--- config.mk ---
export PLATFORM = ihp-sg13g2
export DESIGN_NAME = l2_arbiter
export DESIGN_NICKNAME = d
export VERILOG_FILES = /design/src/rtl/l2_arbiter.sv
export SDC_FILE = /design/constraint.sdc
export NUM_CORES = 1
export LEC_CHECK = 0
export ABC_AREA = 0
export BUFFER_PORTS_ARGS = -buffer_cell sg13g2_buf_2
export CAP_MARGIN = 20
export CORE_AREA = 18 18 231 234
export CTS_BUF_LIST = sg13g2_buf_2 sg13g2_buf_4 sg13g2_buf_8
export DETAILED_ROUTE_END_ITERATION = 16
export DIE_AREA = 0 0 249 252
export PLACE_DENSITY = 0.77
export SLEW_MARGIN = 20
export SYNTH_ARGS = -nofsm -noshare
export SYNTH_HDL_FRONTEND = slang
export SYNTH_SLANG_ARGS = --single-unit
--- constraint.sdc ---
create_clock -name clk -period 8.8 [get_ports clk]
set_clock_uncertainty 0.15 [all_clocks]
set_input_delay 1.76 -clock clk [delete_from_list [all_inputs] [get_ports clk]]
set_output_delay 1.76 -clock clk [all_outputs]
set_load 0.01 [all_outputs]
--- src/rtl/l2_arbiter.sv ---
// l2_arbiter: shares the unified L2 port between the L1 I-cache and D-cache
// with alternating tie-break, latched requests, a turnaround cycle and service counters.
module l2_arbiter #(
  parameter int ADDR_W = 16,
  parameter int LINE_W = 128,
  parameter int CNT_W  = 16
) (
  input  logic              clk,
  input  logic              rst,
  input  logic              i_read,
  input  logic [ADDR_W-1:0] i_addr,
  output logic [LINE_W-1:0] i_rdata,
  output logic              i_resp,
  input  logic              d_read,
  input  logic              d_write,
  input  logic [ADDR_W-1:0] d_addr,
  input  logic [LINE_W-1:0] d_wdata,
  output logic [LINE_W-1:0] d_rdata,
  output logic              d_resp,
  output logic              l2_read,
  output logic              l2_write,
  output logic [ADDR_W-1:0] l2_addr,
  output logic [LINE_W-1:0] l2_wdata,
  input  logic [LINE_W-1:0] l2_rdata,
  input  logic              l2_resp,
  output logic [CNT_W-1:0]  i_count,
  output logic [CNT_W-1:0]  d_count
);
  typedef enum logic [1:0] {IDLE, I_BUSY, D_BUSY, GAP} state_t;
  state_t              r_state, w_next;
  logic                r_last_d, r_op_w;
  logic [ADDR_W-1:0]   r_addr;
  logic [LINE_W-1:0]   r_wdata;
  logic [CNT_W-1:0]    r_i_count, r_d_count;
  logic                w_d_req, w_tie, w_grant_i, w_grant_d, w_idle;
  assign w_d_req   = d_read | d_write;
  assign w_tie     = i_read & w_d_req;
  assign w_idle    = r_state == IDLE;
  // On a tie the requester that did not win the previous tie gets the port.
  assign w_grant_i = w_idle & i_read & (~w_d_req | r_last_d);
  assign w_grant_d = w_idle & w_d_req & (~i_read | ~r_last_d);
  always_comb begin
    w_next = r_state;
    case (r_state)
      IDLE:    w_next = w_grant_i ? I_BUSY : w_grant_d ? D_BUSY : IDLE;
      I_BUSY:  w_next = l2_resp ? GAP : I_BUSY;
      D_BUSY:  w_next = l2_resp ? GAP : D_BUSY;
      default: w_next = IDLE;
    endcase
  end
  always_ff @(posedge clk or posedge rst) begin
    if (rst) begin
      r_state   <= IDLE;
      r_last_d  <= 1'b1;
      r_op_w    <= 1'b0;
      r_addr    <= '0;
      r_wdata   <= '0;
      r_i_count <= '0;
      r_d_count <= '0;
    end else begin
      r_state <= w_next;
      if (w_grant_i) r_addr <= i_addr;
      if (w_grant_d) begin
        r_addr  <= d_addr;
        r_wdata <= d_wdata;
        r_op_w  <= d_write;
      end
      if (w_idle && w_tie) r_last_d <= w_grant_d;
      if (i_resp && r_i_count != '1) r_i_count <= r_i_count + CNT_W'(1);
      if (d_resp && r_d_count != '1) r_d_count <= r_d_count + CNT_W'(1);
    end
  end
  assign i_resp   = (r_state == I_BUSY) & l2_resp;
  assign d_resp   = (r_state == D_BUSY) & l2_resp;
  assign l2_read  = (r_state == I_BUSY) | ((r_state == D_BUSY) & ~r_op_w);
  assign l2_write = (r_state == D_BUSY) & r_op_w;
  assign l2_addr  = (r_state == I_BUSY || r_state == D_BUSY) ? r_addr : '0;
  assign l2_wdata = (r_state == D_BUSY) ? r_wdata : '0;
  assign i_rdata  = l2_rdata;
  assign d_rdata  = l2_rdata;
  assign i_count  = r_i_count;
  assign d_count  = r_d_count;
endmodule

==> metrics.md <==
| Metric | Value |
|---|---|
| Buf/Inv on CP | 3 |
| Post-DR wirelength/cell | 37.6 um |
| Synth Area per Inst | 17.7 um^2 |
| Worst stage delay on the critical path | 0.31 ns |
| Tcrit/Tclk final | 48.5% |
| CP top delay family | simple AND/OR/NAND/NOR gates |
| Slowest library cell on the worst path | nand3b_1 |
| Crit Path Class | in -> out |
| Synth warnings | 1 |
| Worst Max-Slew Pin Slew | 0.485 ns |
| Simple-gate share of the synthesized area | 14.1% |
| Via count | 6,731 |
| Final Setup Violations | 0 |
| DP HPWL | 34.6 mm |
| Switch Pwr | 0.805 mW |
| Final Hold Slack | 0.145 ns |
| Setup TNS | 0 ns |
| #FFs+latches synth | 180 |
| # DRC | 0 |
| Final hold vios | 0 |
| Setup WS pre-CTS | 4.53 ns |
| Pin count of the biggest net entering global routing | 17 |
| Tap cells | 0 |
| Mapped cell area | 16,600 um^2 |
| Final net count | 1,403 |
| Resized cells post-CTS | 0 |
| Synth top cells by count | 278 x buf_1, 180 x dfrbpq_1, 153 x and2_1 |
| Ant. Diodes | 0 |
| Vias in the first global route | 7,344 |
| Reg area | 8820 um^2 |
| Final Core Density | 42.6% |
| Worst hold path type | reg -> reg |
| Crit path cell chain | buf_2, nand3b_1, inv_1, buf_2 |
| Vias per inst | 6.02 |
| Clock Power Share | 19.6% |
| Design Power | 3.35 mW |
| H-tree depth | 5 |
| Synth-to-Final Area Change | 15.5% |
| Antenna-violating nets left | 0 |
| Post-Syn Instances | 936 |
| Ys flop type | dfrbpq_1 |
| GRT Util Overall | 8.45% |
| Routability congestion estimate | 0.617 |
| Grt total ovfl | 0 |
| Hold Buf Count CTS | 0 |
| Die width | 249 um |
| Fraction of layout cells with a size suffix above 1 | 35.5% |
| Row cnt | 56 |
| LEAKAGE | 1750 nW |
| Fillers | 2,666 |
| Die area | 62,700 um^2 |
| Area of the multi-input gates | 5400 um^2 |
| Switching share of power | 24.0% |
| Starting DRT DRC Count | 264 |
| CTS clk-pin slew, worst paths | 0.03 ns |
| CTS root buf | buf_8 |
| Initial core utilization | 36.9% |
| Setup ws final | 4.53 ns |
| Post-synthesis sequential area ratio | 53.1% |
| CTS Buf Count | 49 |
| Internal power | 2.54 mW |
| Post-layout min period | 4.27 ns |
| Violated checks | max-fanout violations |
| I/O Buffers | 345 |
| Most frequent cell after synthesis | buf_1 |
| Antenna violations before repair | 0 |
| Final Cell Area | 19,200 um^2 |
| Placed instance area | 18,000 um^2 |
| CTS tree | built |
| Largest family of logic cells by synthesized area | multiplexers |
| Netlist cell types | 29 |
| Pwr dens | 175 nW/um^2 |
| Top area cells in the synthesized netlist | dfrbpq_1 53%, mux2_1 15%, buf_1 12% |
| Slew Viols, Final | 0 |
| Max-cap violations | 0 |
| I/O pins | 730 |
| Synth area leader | dfrbpq_1 |
| CTS Buffer Depth | 3 |
| Startpoint types | input pin |
| Status | finished with violations |
| Reg power frac | 51.7% |
| First-pass GRT wire length | 60.0 mm |
| XOR/XNOR Fraction of Synth Area | 1.05% |
| Power share of the combinational group | 28.6% |
| Synth Net Count | 1,230 |
| Worst Setup End Kind | output port |
| Max VDD drop | 5.03 mV |
| Crit path arrival time | 2.36 ns |
| Max-fanout violation count | 1 |
| Pre-antenna DRT Iters | 4 |
| Synth top area share | 53.1% |
| Post-Route WL | 42.0 mm |
| Placed cell count | 1,058 |
| Die height | 252 um |
| Rel. slew slack | 80.7% |
| Fmax | 234 MHz |
| Core ar. | 45,000 um^2 |
| Post-synthesis compound-gate area fraction | 2.51% |
| Mux contribution to synthesized area | 14.9% |
| RSZ-0062 raised after global routing | no |
| Critical Path RT | 6.89 ns |
| Layout Cells excl Fill | 1,119 |
| Post-CTS Setup Bufs | 0 |
| Worst skew pair latency | 0.31 ns |
| Worst-path maximum fanout | 6 |
| Num Clock Sinks | 180 |
| Critical path's most frequent cell | buf_2 |
[cells by family after synthesis]
group / after synthesis
buffers and inverters: 308
and+or+nand+nor: 258
DFF: 180
muxes: 136
AOI/OAI and AO/OA: 42
xor gates and xnor gates: 12
[layout by cell type, fill, tap and decap left out, types with 10 or more instances in the layout]
master / n
nand2_1: 41
dfrbpq_1: 180
mux2_1: 136
o21ai_1: 10
buf_2: 345
buf_8: 49
a22oi_1: 16
xnor2_1: 11
a21oi_1: 14
and2_1: 153
nand4_1: 12
nor2_1: 11
buf_1: 78
inv_1: 19
[cell type report]
cell class                      instances  area share, %
Clock inverter                         12          0.341
Timing Repair Buffer                  423           19.3
Clock buffer                           49           6.03
Multi-Input combinational cell        448           28.2
Sequential cell                       180           46.0
Inverter                                7          0.199
[worst paths after layout]
path,start,endpoint,slack [ns],cells after the start
setup / recovery,l2_resp,d_resp,4.53,4
hold / removal,r_last_d$_DFFE_PP1P_,r_last_d$_DFFE_PP1P_,0.14,1
setup reg to reg,r_state[0]$_DFF_PP0_,r_wdata[36]$_DFFE_PP0P_,6.52,8
hold reg to reg,r_last_d$_DFFE_PP1P_,r_last_d$_DFFE_PP1P_,0.14,1
max in group asynchronous,rst,i_count[14]$_DFFE_PP0P_,5.87,6
min in group asynchronous,rst,r_wdata[115]$_DFFE_PP0P_,1.58,2
[power groups by stage]
stage          sequential, mW  combinational (mW)  clock [mW]
2_1_floorplan            1.71               0.659           0
3_3_place_gp             1.73               0.949           0
3_5_place_dp             1.75               0.959           0
4_1_cts                  1.73               0.970       0.673
5_1_grt                  1.76                1.04       0.711
6_report                 1.73               0.959       0.658
[registers in the layout, summed over array words and instances (netlist names)]
| name | cells |
|---|---|
| r_addr | 16 |
| r_wdata | 128 |
| r_last_d | 1 |
| r_state | 2 |
| r_op_w | 1 |
| i_count | 16 |
| d_count | 16 |
[metal layers]
metal,track usage (%),wire (um)
Metal2,18.9,20600
Metal3,14.6,20400
Metal4,0.673,1050
Metal5,0,0
Note: power is estimated with default switching activity, not from simulation.
